==> config.mk <==
export PLATFORM = asap7
export DESIGN_NAME = hada_pack_stream
export DESIGN_NICKNAME = d
export VERILOG_FILES = /design/src/rtl/hada_pack_stream.sv
export SDC_FILE = /design/constraint.sdc
export NUM_CORES = 1
export LEC_CHECK = 0
export BUFFER_PORTS_ARGS = -buffer_cell BUFx4_ASAP7_75t_R
export CAP_MARGIN = 20
export CELL_PAD_IN_SITES_DETAIL_PLACEMENT = 1
export CELL_PAD_IN_SITES_GLOBAL_PLACEMENT = 1
export CORE_MARGIN = 2.5
export CORE_UTILIZATION = 39
export CORNER = TC
export CTS_CLUSTER_DIAMETER = 25
export DETAILED_ROUTE_END_ITERATION = 8
export GPL_TIMING_DRIVEN = 1
export PLACE_DENSITY_LB_ADDON = 0.08
export RECOVER_POWER = 50
export SYNTH_ARGS = -nofsm -noshare
export SYNTH_HDL_FRONTEND = slang
export SYNTH_SLANG_ARGS = --single-unit
==> constraint.sdc <==
# times in ps, capacitances in fF
create_clock -name clk -period 298 [get_ports clk]
set_input_delay 14.9 -clock clk [delete_from_list [all_inputs] [get_ports clk]]
set_output_delay 14.9 -clock clk [all_outputs]
set_load 1 [all_outputs]
==> src/rtl/hada_pack_stream.sv <==
// rtl/hada_pack_stream.sv - packs 64-bit elements into 8/16/32/64-bit lanes of a 64-bit word
// Optional macro HADA_PACK_SAT_EN: saturate overflowed lanes instead of truncating them.
module hada_pack_stream (
    input  logic        clk,
    input  logic        rst_n,
    input  logic [1:0]  mode,
    input  logic        is_signed,
    input  logic        in_valid,
    output logic        in_ready,
    input  logic [63:0] in_data,
    input  logic        flush,
    output logic        out_valid,
    input  logic        out_ready,
    output logic [63:0] out_data,
    output logic [3:0]  out_count,
    output logic        out_ovf
);

    typedef enum logic [1:0] {EMPTY, FILL, HOLD} state_t;

    state_t      state_q, state_d;
    logic [3:0]  cnt_q, cnt_d;
    logic [1:0]  mode_q, mode_d;
    logic        sgn_q, sgn_d;
    logic [63:0] data_q, data_d;
    logic        ovf_q, ovf_d;

    logic        accept;
    logic [1:0]  eff_mode;
    logic        eff_sgn;
    logic [3:0]  lanes;
    logic [5:0]  shamt;
    logic [63:0] sext, zext, lane_val, placed;
    logic        lane_ovf;
`ifdef HADA_PACK_SAT_EN
    logic [63:0] sat_val;
`endif

    assign out_valid = (state_q == HOLD);
    assign in_ready  = !out_valid;
    assign out_data  = data_q;
    assign out_count = cnt_q;
    assign out_ovf   = ovf_q;

    assign accept = in_valid && in_ready;

    // The first element of a word uses the live mode/sign; later ones use the latched copy.
    assign eff_mode = (state_q == EMPTY) ? mode : mode_q;
    assign eff_sgn  = (state_q == EMPTY) ? is_signed : sgn_q;
    assign lanes    = 4'd8 >> eff_mode;
    assign shamt    = 6'({cnt_q[2:0], 3'b000} << eff_mode);

    always_comb begin
        sext = in_data;
        zext = in_data;
        case (eff_mode)
            2'b00: begin
                sext = {{56{in_data[7]}}, in_data[7:0]};
                zext = {56'd0, in_data[7:0]};
            end
            2'b01: begin
                sext = {{48{in_data[15]}}, in_data[15:0]};
                zext = {48'd0, in_data[15:0]};
            end
            2'b10: begin
                sext = {{32{in_data[31]}}, in_data[31:0]};
                zext = {32'd0, in_data[31:0]};
            end
            default: begin
                sext = in_data;
                zext = in_data;
            end
        endcase
        // At 64 bits both extensions equal in_data, so the flag is naturally 0.
        lane_ovf = eff_sgn ? (sext != in_data) : (zext != in_data);
        lane_val = zext;
`ifdef HADA_PACK_SAT_EN
        case (eff_mode)
            2'b00:   sat_val = eff_sgn ? (in_data[63] ? 64'h80 : 64'h7F) : 64'hFF;
            2'b01:   sat_val = eff_sgn ? (in_data[63] ? 64'h8000 : 64'h7FFF) : 64'hFFFF;
            2'b10:   sat_val = eff_sgn ? (in_data[63] ? 64'h8000_0000 : 64'h7FFF_FFFF)
                                       : 64'hFFFF_FFFF;
            default: sat_val = in_data;
        endcase
        if (lane_ovf) begin
            lane_val = sat_val;
        end
`endif
        placed = lane_val << shamt;
    end

    always_comb begin
        state_d = state_q;
        cnt_d   = cnt_q;
        mode_d  = mode_q;
        sgn_d   = sgn_q;
        data_d  = data_q;
        ovf_d   = ovf_q;
        case (state_q)
            EMPTY: begin
                if (accept) begin
                    mode_d  = mode;
                    sgn_d   = is_signed;
                    data_d  = placed;
                    ovf_d   = lane_ovf;
                    cnt_d   = 4'd1;
                    // A flush arriving with an element closes the word around it.
                    state_d = (lanes == 4'd1 || flush) ? HOLD : FILL;
                end
            end
            FILL: begin
                if (accept) begin
                    data_d  = data_q | placed;
                    ovf_d   = ovf_q | lane_ovf;
                    cnt_d   = cnt_q + 4'd1;
                    state_d = ((cnt_q + 4'd1) == lanes || flush) ? HOLD : FILL;
                end else if (flush) begin
                    state_d = HOLD;
                end
            end
            HOLD: begin
                if (out_ready) begin
                    state_d = EMPTY;
                    cnt_d   = 4'd0;
                    data_d  = 64'd0;
                    ovf_d   = 1'b0;
                end
            end
            default: begin
                state_d = EMPTY;
                cnt_d   = 4'd0;
                data_d  = 64'd0;
                ovf_d   = 1'b0;
            end
        endcase
    end

    always_ff @(posedge clk or negedge rst_n) begin
        if (!rst_n) begin
            state_q <= EMPTY;
            cnt_q   <= 4'd0;
            mode_q  <= 2'b00;
            sgn_q   <= 1'b0;
            data_q  <= 64'd0;
            ovf_q   <= 1'b0;
        end else begin
            state_q <= state_d;
            cnt_q   <= cnt_d;
            mode_q  <= mode_d;
            sgn_q   <= sgn_d;
            data_q  <= data_d;
            ovf_q   <= ovf_d;
        end
    end

endmodule

Word level (Yosys, flattened, before mapping) --
Index checks and enable logic that the tools add are counted. Widths: inputs -> output; s select.
Word-level totals: bits in registers 74, input port bits 72, output and inout port bits 71, word-level logic and storage cells 57
Cells by class: add/sub/neg operators 1, equality and inequality tests 12, shift operators 3, multiplexer cells 24, bitwise logic cells 2, reduce and logical (&&, ||, !) cells 9
Operator list (count):
- $pmux 64 s3 | 3
- $mux 64 | 3
- $ne 64x64->1 | 2
- $or 64x64->64 | 1
- $shl 64x6->64 | 1
- $mux 2 | 7
- $mux 4 | 3
- $pmux 4 s3 | 1
- $pmux 2 s3 | 1
- $reduce_and 3->1 | 2
- $shl 6x2->6 | 1
- $mux 1 | 5
- $add 4x1->4 const B | 1
- $eq 2x1->1 const B | 2
- $eq 2x2->1 const B | 2
- $eq 4x1->1 const B | 1
- $eq 4x4->1 | 1
- $logic_not 2->1 | 2
- $ne 2x2->1 const B | 2
- $shr 4x2->4 const A | 1
- $ne 3x3->1 const B | 1
- $pmux 1 s3 | 1
- $logic_or 1x1->1 | 2
- $ne 2x1->1 const B | 1
- 4 further kinds | 4

Longest topological paths before layout --
Gate-level depths: netlist of the first run.
depth in word-level cells 9, depth in mapped cells 9, gate-level depth less buffers 6

Least setup slack after synthesis of the first run --
OpenSTA, ideal clock, no wires.
path type register to register, start reg state_q[1], end reg data_q[0], in the netlist out_data[0], data arrival time 306.0 ps, path slack -16.6 ps, cell stages (with the launch flop) 9, period minus slack after synthesis 314.6 ps, path through DFFASRHQNx1 -> BUFx6f -> AO21x2 -> AND2x4 -> BUFx12f -> AO21x1 -> OAI21x1 -> AOI21x1 -> AO22x2
On the way: word-level cells in the longest chain between the ends 8
Ends and longest elaborated chain:
- start, declared | RTL line 21 | state_t state_q, state_d;
- start signal, assigned | RTL line 147 | state_q <= state_d;
- $logic_not 2->1 | RTL line 48, 99
- $mux 2 | RTL line 48 | assign eff_mode = (state_q == EMPTY) ? mode : mode_q;
- $eq 2x2->1 (tied with other cells) | RTL line 56 | case (eff_mode)
- $pmux 64 s3 | RTL line 56
- $shl 64x6->64 | RTL line 89 | placed = lane_val << shamt;
- $or 64x64->64 | RTL line 113 | data_d = data_q | placed;
- $mux 64 | RTL line 112 | if (accept) begin
- $pmux 64 s3 | RTL line 99 | case (state_q)
- end signal, assigned | RTL line 151 | data_q <= data_d;
- end, declared | RTL line 25 | logic [63:0] data_q, data_d;
Several ways; a longest one is shown, not always the timed one. The select of a mux whose other input is x is not followed. A chain may end at the register's enable or synchronous reset.

Worst setup path in the final report of the first run --
start reg state_q[0], end reg data_q[41], in the netlist out_data[41]
Same word-level chain as after synthesis.

==> out/qor.txt, run 1 <==
status: complete, but fails checks
violated checks: slew limit, setup timing
layout cell share with drive strength beyond 1: 0.4522
global-route wire length before repair: 3.736 mm
min-delay worst type: primary input to flop
post-detail-place hpwl: 1.968 mm
TritonCTS clock tree: built
CP cell instances: BUFx6f > AO21x2 > AO21x1 > OA22x2 > OAI21x1 > BUFx3 > AO221x1 > OA211x2
vias in the first global route: 6213
Synth Area per Inst: 0.1435 um2
core area: 171.5 um2
reg2reg end: out_data[41]$_DFFE_PN0P_
Post-Layout Cell Count: 881
1st-pass router iterations: 6
Synth Flop Type: DFFASRHQNx1
Vias: 6619
Worst Path Arrival: 359 ps
FF-to-FF path depth: 8
CP Launch Point: state_q[0]$_DFFE_PN0P_
Slew Viols, Final: 74
FF-to-FF Start: state_q[0]$_DFFE_PN0P_
Num CTS Buffers: 9
top cell type by total area after synthesis: DFFASRHQNx1
CP peak stage delay: 68 ps
DRC Markers: 0
final worst slack: -14.14 ps
Syn Inst Count: 480
Starting Density: 0.4018
wire per inst: 2.899 um
Clock Skew: 4.370 ps
Critical Path RT: 345 ps
Crit. End Element: flop
Max IR drop VDD: 0.006191 V
Rel. slew slack: -0.1132
pin count of the biggest net entering global routing: 74
r2r setup slk: -14 ps
Final setup viols: 33
pre-CTS setup slack: -20.37 ps
initial detailed-routing violation count: 203
Area growth syn-to-layout: 42.77%
Core Rows: 48
die height: 18.29 um
Setup CP Type: flop to flop
f_max: 3204 MHz
Final Hold Viols: 0
Inst Count DP: 796
RSZ-0062 raised after global routing: true
vias per inst: 7.513
final instance area: 98.36 um2
Routed Antenna Nets: 0
CTS root buf: BUFx4
Setup crit end: out_data[41]$_DFFE_PN0P_
worst-skew pair later-pin latency: 65 ps
Yosys cell types: 42
Buffers on Ports: 142
Critical Path Stages: 8
P_leak: 75.56 nW
die area: 334.5 um2
Final Util: 0.5736
Sink Count: 74
CTS H-tree lvls: 3
total congestion overflow: 0
Worst-path clk slew: 25 ps
nets: 854
Worst path slowest cell: DFFASRHQNx1
post-layout min period: 312.1 ps
Clock Path Buffers: 2
Synth top area share: 0.4072
routed wire length: 2.554 mm
Die W: 18.29 um
number of diodes: 0
GRT Util Overall: 0.08879
WP buf/inv: 2
worst-path fanout max: 8
I/O Pins: 143
FFs w/ async S/R, synth: 1.000
Synth Cell Area: 68.89 um2
Area contributors post-synth: DFFASRHQNx1, INVx1, AOI221x1
Setup TNS: -225.0 ps
slew at the pin closest to its max-slew limit: 356.2 ps
PwrDens: 21030 mW/mm2
Seq/Total Area, Yosys: 0.4072
Period Utilization, post-route: 1.047
Max-cap violations: 0
critical path's top delay family: compound AO/OA/AOI/OAI gates
CP Launch Type: flop
Area after DPL: 90.64 um2
Final GP Congestion: 0.6147
FF+latch count, synth: 74
Ys Warns: 1
-- power breakdown --
part / total, W / leakage (nW) / internal, W / switching, W
Combinational: 0.00139 / 62.1 / 0.000694 / 0.000695
Clock: 0.000198 / 2.02 / 0.0000877 / 0.000111
Sequential: 0.000481 / 11.5 / 0.000426 / 0.0000549
-- synth_stat cells, drive strengths merged, types with 7 or more instances --
master,count
AND2,12
OAI22,10
BUF,33
AND5,7
AO221,8
AO32,18
AO22,16
INV,84
AO222,16
AO21,30
OR2,9
AOI221,16
OA21,20
OR5,8
NAND2,29
DFFASRHQN,74
OR4,9
AND4,23
OAI21,12
OA211,10
-- repair_timing --
item | 4_1_cts | 5_1_grt
gates resized for setup | 6 | 6
hold buffers | 58 | 7
cloned | 2 | 0
setup endpoints to repair | 61 | 57
setup buffers | 5 | 0
endpoints found under the hold margin | 113 | 7
pin swaps | 26 | 13
-- worst min path at each step --
stage                      startpoint  slack [ps]  depth (start not counted)                        to
after floorplan                 rst_n          -6                          0     mode_q[0]$_DFFE_PN0P_
after global placement     in_data[0]          50                          2   out_data[0]$_DFFE_PN0P_
after detailed placement   in_data[0]          51                          2   out_data[0]$_DFFE_PN0P_
after CTS                 in_data[48]         0.2                          3  out_data[48]$_DFFE_PN0P_
after global routing       in_data[0]         0.2                          3  out_data[32]$_DFFE_PN0P_
final                     in_data[37]           3                          3  out_data[37]$_DFFE_PN0P_
-- cell type report --
cell class	count	area, um2
well taps	96	2.799
repair buffers	251	24.09
fillers	1257	73.10
clock buffers	11	1.327
multi-input cells	288	34.90
clock inverters	3	0.2770
flip-flops and latches	74	28.05
inverters	84	3.674
tie cells	74	3.237
-- tightest hold or removal path: stages --
cell and delay [ps]:
BUFx2 15, BUFx4 25, AO222x2 29
-- metrics by stage --
stage / power, W / hold slack (ps)
6_report: 0.002068 / 3.101
5_1_grt: 0.002147 / 0.2177
4_1_cts: 0.002051 / 0.1708
3_5_place_dp: 0.001805 / 50.52
3_3_place_gp: 0.001787 / 50.11
2_1_floorplan: 0.001355 / -6.263
-- cells in the final DEF, fill, tap and decap left out, drive strengths merged, types with 6 or more instances in the layout --
cell type and count:
BUF 262, INV 87, DFFASRHQN 74, TIEHI 74, AO21 30, NAND2 29
AND4 23, OA21 20, AO32 18, AOI221 16, AO222 16, AO22 16
OAI21 12, AND2 12, OAI22 10, OA211 10, OR2 9, OR4 9
OR5 8, AO221 8, AND5 7, AND3 6, NOR2 6
-- state kept, by name, indices dropped and copies added (netlist names) --
signal	flops
state_q	2
out_ovf	1
out_count	4
mode_q	2
sgn_q	1
out_data	64
-- cell families (layout without fill, tap and decap cells) --
kind of cell,Yosys count,count (layout),synth area share
xor+xnor,2,2,0.004656
flops,74,74,0.4072
buf+inv,117,349,0.09333
simple gates,118,118,0.1727
compound gates,168,168,0.3215
other cells,1,74,0.0006349
-- metal layers --
layer  vias up  GRT usage  wire length (um)  part of all wire
M5           0    0.03194               125             0.049
M3         491     0.1803              1249              0.49
M7           -          0                 0                 0
M6           0          0                 0                 0
M2        3715     0.1837               899              0.35
M4          94    0.03594               280              0.11
M1        2319          -                 -                 -
Note: power is estimated with default switching activity, not from simulation.
==> run 2: changes to the inputs <==
Settings changed: CELL_PAD_IN_SITES_DETAIL_PLACEMENT 1 to unset, CELL_PAD_IN_SITES_GLOBAL_PLACEMENT 1 to unset, CORE_UTILIZATION 39 to 49.
==> run 2 against run 1 <==
Against the previous run: the flow still finishes with violations (slew limit, setup timing); final cell count is 0.57% lower; die area fell by 15%; maximum frequency increased by 2.1%; largest cell class unchanged.
==> out/qor.txt, run 2 (synthesized netlist as in run 1, its figures left out) <==
die area: 284.2 um2 (-15%)
Clock Path Buffers: 2 (unchanged)
total congestion overflow: 0 (unchanged)
FF-to-FF Start: state_q[0]$_DFFE_PN0P_
Setup CP Type: flop to flop
worst-path fanout max: 10 (+2)
Max-cap violations: 0 (unchanged)
min-delay worst type: primary input to flop
post-layout min period: 305.6 ps (-6.549 ps)
wire per inst: 2.600 um (-10%)
r2r setup slk: -8 ps (+7 ps)
Final Util: 0.7175 (+0.1439)
most frequent cells in the layout: BUFx4, INVx1, DFFASRHQNx1, TIEHIx1, BUFx2
Final Hold Viols: 0 (unchanged)
Clock Skew: 4.001 ps (-0.3690 ps)
vias per inst: 7.451 (-0.83%)
Buffers on Ports: 142 (unchanged)
f_max: 3272 MHz (+2.1%)
CTS root buf: BUFx4
Rel. slew slack: -0.06383 (+0.04935)
most common cell after layout, fill and taps aside: BUFx4
Setup TNS: -214.1 ps (+10.92 ps)
number of diodes: 0 (unchanged)
Area growth syn-to-layout: 42.35%
Setup crit end: out_data[63]$_DFFE_PN0P_
CTS H-tree lvls: 3 (unchanged)
Slew Viols, Final: 75 (+1.4%)
CP Launch Point: state_q[0]$_DFFE_PN0P_
M4 routed WL: 324 um (+16%)
DRC Markers: 0 (unchanged)
initial detailed-routing violation count: 194 (-4.4%)
final hold slack: 2.528 ps (-0.5726 ps)
CP Launch Type: flop
violated checks: slew limit, setup timing
die height: 16.86 um (-7.8%)
Starting Density: 0.5041 (+0.1023)
Worst Path Arrival: 351 ps (-8 ps)
Max IR drop VDD: 0.008450 V (+36%)
RSZ-0062 raised after global routing: true
detailed-routing wirelength on M2: 769 um (-14%)
vias in the first global route: 5729 (-7.8%)
Critical Path RT: 344 ps (about the same)
Largest register FFs: 64 (unchanged)
final worst slack: -7.591 ps (+6.549 ps)
multi-input logic area: 34.69 um2 (-0.63%)
Top Layer Used: M5
TritonCTS clock tree: built
Core Rows: 43 (-10%)
core area: 136.7 um2 (-20%)
Die W: 16.86 um (-7.8%)
Worst-path clk slew: 25 ps (about the same)
pin count of the biggest net entering global routing: 75 (+1.4%)
Sink Count: 74 (unchanged)
FF-to-FF path depth: 8 (unchanged)
register area: 28.05 um2 (unchanged)
fillers: 688 (-45%)
Crit. End Element: flop
routed wire length: 2.278 mm (-11%)
PwrDens: 21000 mW/mm2 (-0.14%)
GRT Util Overall: 0.09336 (+0.004564)
worst-skew pair later-pin latency: 64 ps (about the same)
P_leak: 75.69 nW (+0.17%)
Vias: 6527 (-1.4%)
reg2reg end: out_data[63]$_DFFE_PN0P_
Tot Pwr: 0.002059 W (-0.44%)
status: complete, but fails checks
layout cell share with drive strength beyond 1: 0.4557 (+0.003467)
Num CTS Buffers: 9 (unchanged)
Final setup viols: 49 (+48%)
post-detail-place hpwl: 1.765 mm (-10%)
Period Utilization, post-route: 1.025 (-0.02198)
nets: 857 (+0.35%)
1st-pass router iterations: 4 (-2)
Final GP Congestion: 0.5926 (-3.6%)
wire length on M3: 1.037 mm (-17%)
slew at the pin closest to its max-slew limit: 340.4 ps (-15.79 ps)
global-route wire length before repair: 3.319 mm (-11%)
Routed Antenna Nets: 0 (unchanged)
I/O Pins: 143 (unchanged)
[run 2: cell types whose count changed in the layout (fill, tap and decap cells not counted), moves of 2 or more]
cell	delta
BUFx8	+3
INVx4	-2
BUFx12f	-2
BUFx3	+6
[run 2: metal layers]
metal  vias up  track usage
M2        3528       0.1988
M7           -            0
M1        2327            -
M3         570       0.1759
M5           0      0.04018
M6           0            0
M4         102      0.04290
[run 2: worst min-delay path by stage]
stage | cells past startpoint | from | to | slack [ps]
after floorplan | 0 | rst_n | mode_q[0]$_DFFE_PN0P_ | -6
after global placement | 2 | in_data[0] | out_data[0]$_DFFE_PN0P_ | 50
after detailed placement | 2 | in_data[0] | out_data[0]$_DFFE_PN0P_ | 50
after CTS | 3 | in_data[7] | out_data[7]$_DFFE_PN0P_ | 0.3
after global routing | 3 | in_data[37] | out_data[37]$_DFFE_PN0P_ | 0.2
final | 4 | in_data[61] | out_data[61]$_DFFE_PN0P_ | 3
[run 2: metrics by stage]
| stage | cell area (um2) | cells | worst slack [ps] |
|---|---|---|---|
| floorplan | 72.16 | 553 | -16.57 |
| global placement | 90.35 | 788 | -6.682 |
| detailed placement | 90.35 | 788 | -14.60 |
| CTS | 96.80 | 860 | -4.063 |
| global route | 98.07 | 876 | -12.90 |
| finish | 98.07 | 876 | -7.591 |
[run 2: report_power, final]
| group | leakage, nW | switching, W | internal [W] |
|---|---|---|---|
| Clock | 2.61 | 0.000107 | 0.000119 |
| Combinational | 61.6 | 0.000680 | 0.000676 |
| Sequential | 11.5 | 0.0000509 | 0.000426 |
[run 2: repair_timing]
action,in CTS,in global routing
gates cloned,0,1
hold buffers,54,12
hold endpoints to repair,113,12
setup buffers,2,3
pin swaps,0,23
endpoints found under the setup margin,58,56
resized for setup,5,3
[run 2: layout make-up]
class                      instances  area share
multi-input combinational        288      0.3537
sequential                        74      0.2861
timing repair buffer             254      0.2435
inverter                          84     0.03747
tie                               74     0.03301
tap                               86     0.02557
clock buffer                      14     0.01888
clock inverter                     2    0.001784
[run 2: worst max-delay path, stage by stage (launching register included)]
cell and delay (ps):
DFFASRHQNx1 69, BUFx6f 27, AO21x2 30, AND2x4 25
OR3x1 36, AND2x2 30, BUFx6f 23, AO21x1 26
AOI221x1 17
==> run 3: changes to the inputs <==
Settings changed: BUFFER_PORTS_ARGS -buffer_cell BUFx4_ASAP7_75t_R to -buffer_cell BUFx2_ASAP7_75t_R, CTS_CLUSTER_SIZE set to 30, PLACE_DENSITY set to 0.89, PLACE_DENSITY_LB_ADDON 0.08 to unset.
==> run 3 against run 2 <==
Against the previous run: the flow finishes with violations (setup timing); non-clock buffer count is 27 higher; utilization is 1.1 points lower; sequential share of layout area up 0.44 points; via count is 5.7% higher; die area is the same; count of clock-buffer cells in the layout is 2 lower; global-route usage grew 0.47 points; combinational power about the same; sequential power is 1% higher; design area fell by 1.5%; largest cell class unchanged.
==> out/qor.txt, run 3 (synthesized netlist as in run 1, its figures left out) <==
die area: 284.2 um2 (unchanged)
violated checks: setup timing
CP Launch Type: flop
Max IR drop VDD: 0.008364 V (-1.0%)
nets: 884 (+3.2%)
Final Hold Viols: 0 (unchanged)
TritonCTS clock tree: built
reg2reg end: state_q[1]$_DFFE_PN0P_
vias per inst: 7.658 (+2.8%)
wire per inst: 2.691 um (+3.5%)
Die W: 16.86 um (unchanged)
Tot Pwr: 0.002043 W (-0.80%)
Period Utilization, post-route: 1.030 (+0.004867)
Largest register FFs: 64 (unchanged)
global-route wire length before repair: 3.493 mm (+5.2%)
switch share: 0.4276 (+0.02066)
CP Launch Point: state_q[1]$_DFFE_PN0P_
Starting Density: 0.5041 (unchanged)
Core Rows: 43 (unchanged)
number of diodes: 0 (unchanged)
status: complete, but fails checks
post-detail-place hpwl: 1.841 mm (+4.3%)
GRT Util Overall: 0.09810 (+0.004741)
CTS H-tree lvls: 3 (unchanged)
Slew Viols, Final: 0 (-100%)
Reg power frac: 0.236 (+0.004)
initial detailed-routing violation count: 314 (+62%)
Clock Path Buffers: 2 (unchanged)
layout cell share with drive strength beyond 1: 0.4798 (+0.02406)
Buffers on Ports: 142 (unchanged)
Clk pwr share: 0.090 (-0.020)
worst-skew pair later-pin latency: 65 ps (about the same)
routed wire length: 2.425 mm (+6.5%)
Worst-path clk slew: 22 ps (-3 ps)
Final GP Congestion: 0.6410 (+8.2%)
pin count of the biggest net entering global routing: 41 (-45%)
Hold EP: out_data[7]$_DFFE_PN0P_
Worst Path Arrival: 357 ps (+6 ps)
Area after DPL: 86.50 um2 (-4.3%)
1st-pass router iterations: 4 (unchanged)
FF-to-FF Start: state_q[1]$_DFFE_PN0P_
slew at the pin closest to its max-slew limit: 139.5 ps (-200.9 ps)
Num CTS Buffers: 9 (unchanged)
final hold slack: 1.954 ps (-0.5744 ps)
Routed Antenna Nets: 0 (unchanged)
Clock Skew: 4.173 ps (+0.1721 ps)
switching pwr: 0.0008734 W (+4.2%)
Setup CP Type: flop to flop
die height: 16.86 um (unchanged)
DRC Markers: 0 (unchanged)
P_leak: 70.64 nW (-6.7%)
vias in the first global route: 6152 (+7.4%)
min-delay worst type: primary input to flop
total congestion overflow: 0 (unchanged)
most common cell after layout, fill and taps aside: BUFx2
Vias: 6900 (+5.7%)
most frequent cells in the layout: BUFx2, INVx1, DFFASRHQNx1, TIEHIx1, BUFx3
PwrDens: 21150 mW/mm2 (+0.71%)
Final setup viols: 53 (+8.2%)
Sink Count: 74 (unchanged)
FF-to-FF path depth: 9 (+1)
final worst slack: -9.042 ps (-1.450 ps)
I/O Pins: 143 (unchanged)
register area: 28.05 um2 (unchanged)
worst-path fanout max: 7 (-3)
Worst Hold Launch: in_data[7]
multi-input logic area: 34.93 um2 (+0.71%)
Area growth syn-to-layout: 40.21%
Comb pwr share: 0.674 (+0.015)
Critical Path RT: 348 ps (+4 ps)
Rel. slew slack: 0.5641 (+0.6280)
CTS root buf: BUFx4
core area: 136.7 um2 (unchanged)
hold path depth: 3 (-1)
r2r setup slk: -9 ps (about the same)
post-layout min period: 307.0 ps (+1.450 ps)
Max-cap violations: 0 (unchanged)
fillers: 607 (-12%)
f_max: 3257 MHz (-0.47%)
Pint: 0.001169 W (-4.3%)
final instance area: 96.59 um2 (-1.5%)
Crit. End Element: flop
RSZ-0062 raised after global routing: true
-- run 3: worst max path at each step --
stage | endpoint | slack, ps | cells after the start
floorplan | out_data[0]$_DFFE_PN0P_ | -17 | 8
global placement | out_data[46]$_DFFE_PN0P_ | -7 | 7
detailed placement | out_data[40]$_DFFE_PN0P_ | -14 | 7
CTS | out_data[3]$_DFFE_PN0P_ | -5 | 8
global route | out_data[34]$_DFFE_PN0P_ | -19 | 7
finish | state_q[1]$_DFFE_PN0P_ | -9 | 9
-- run 3: stage by stage --
stage          setup slack (ps)  TNS, ps  instances    util
2_1_floorplan            -16.57   -388.7        553       -
3_3_place_gp             -7.431   -95.19        790  0.6329
3_5_place_dp             -14.35   -324.7        790  0.6329
4_1_cts                  -5.218   -98.89        887  0.6938
5_1_grt                  -18.60   -709.6        901  0.7067
6_report                 -9.042   -235.3        901  0.7067
-- run 3: final cells by class --
cell class              instances  area share
tie cells                      74     0.03351
clock inverters                 2    0.001660
well taps                      86     0.02596
inverters                      84     0.03819
multi-input cells             288      0.3617
repair buffers                281      0.2347
clock buffers                  12     0.01389
flip-flops and latches         74      0.2904
-- run 3: worst max-delay path, cell delays in order (launching register included) --
cell and delay [ps]:
DFFASRHQNx1 68, BUFx6f 30, AO21x2 34, BUFx3 22
AOI22x1 20, BUFx6f 26, BUFx12f 19, AOI211x1 24
AOI211x1 21, OA21x2 25
-- run 3: per-layer routing --
layer	track usage	up-vias	share of wire	wire length, um
M1	-	2379	-	-
M2	0.1892	3639	0.28	683
M3	0.2026	755	0.49	1187
M4	0.04774	125	0.17	420
M5	0.03805	2	0.055	134
M6	0	0	0	0
M7	0	-	0	0
-- run 3: power by group through the flow --
stage / clock network, W / logic, W / registers, W
after floorplan: 0 / 0.000878 / 0.000477
after global placement: 0 / 0.00120 / 0.000485
after detailed placement: 0 / 0.00122 / 0.000487
after CTS: 0.000184 / 0.00129 / 0.000480
after global routing: 0.000193 / 0.00143 / 0.000486
final: 0.000184 / 0.00138 / 0.000482
-- run 3: timing repair --
| action | in CTS | in global routing |
|---|---|---|
| pin swaps | 21 | 23 |
| setup buffers | 5 | 3 |
| gates cloned | 1 | 2 |
| hold buffers | 77 | 9 |
| setup endpoints to repair | 58 | 67 |
| gates resized for setup | 15 | 18 |
| hold endpoints to repair | 71 | 13 |
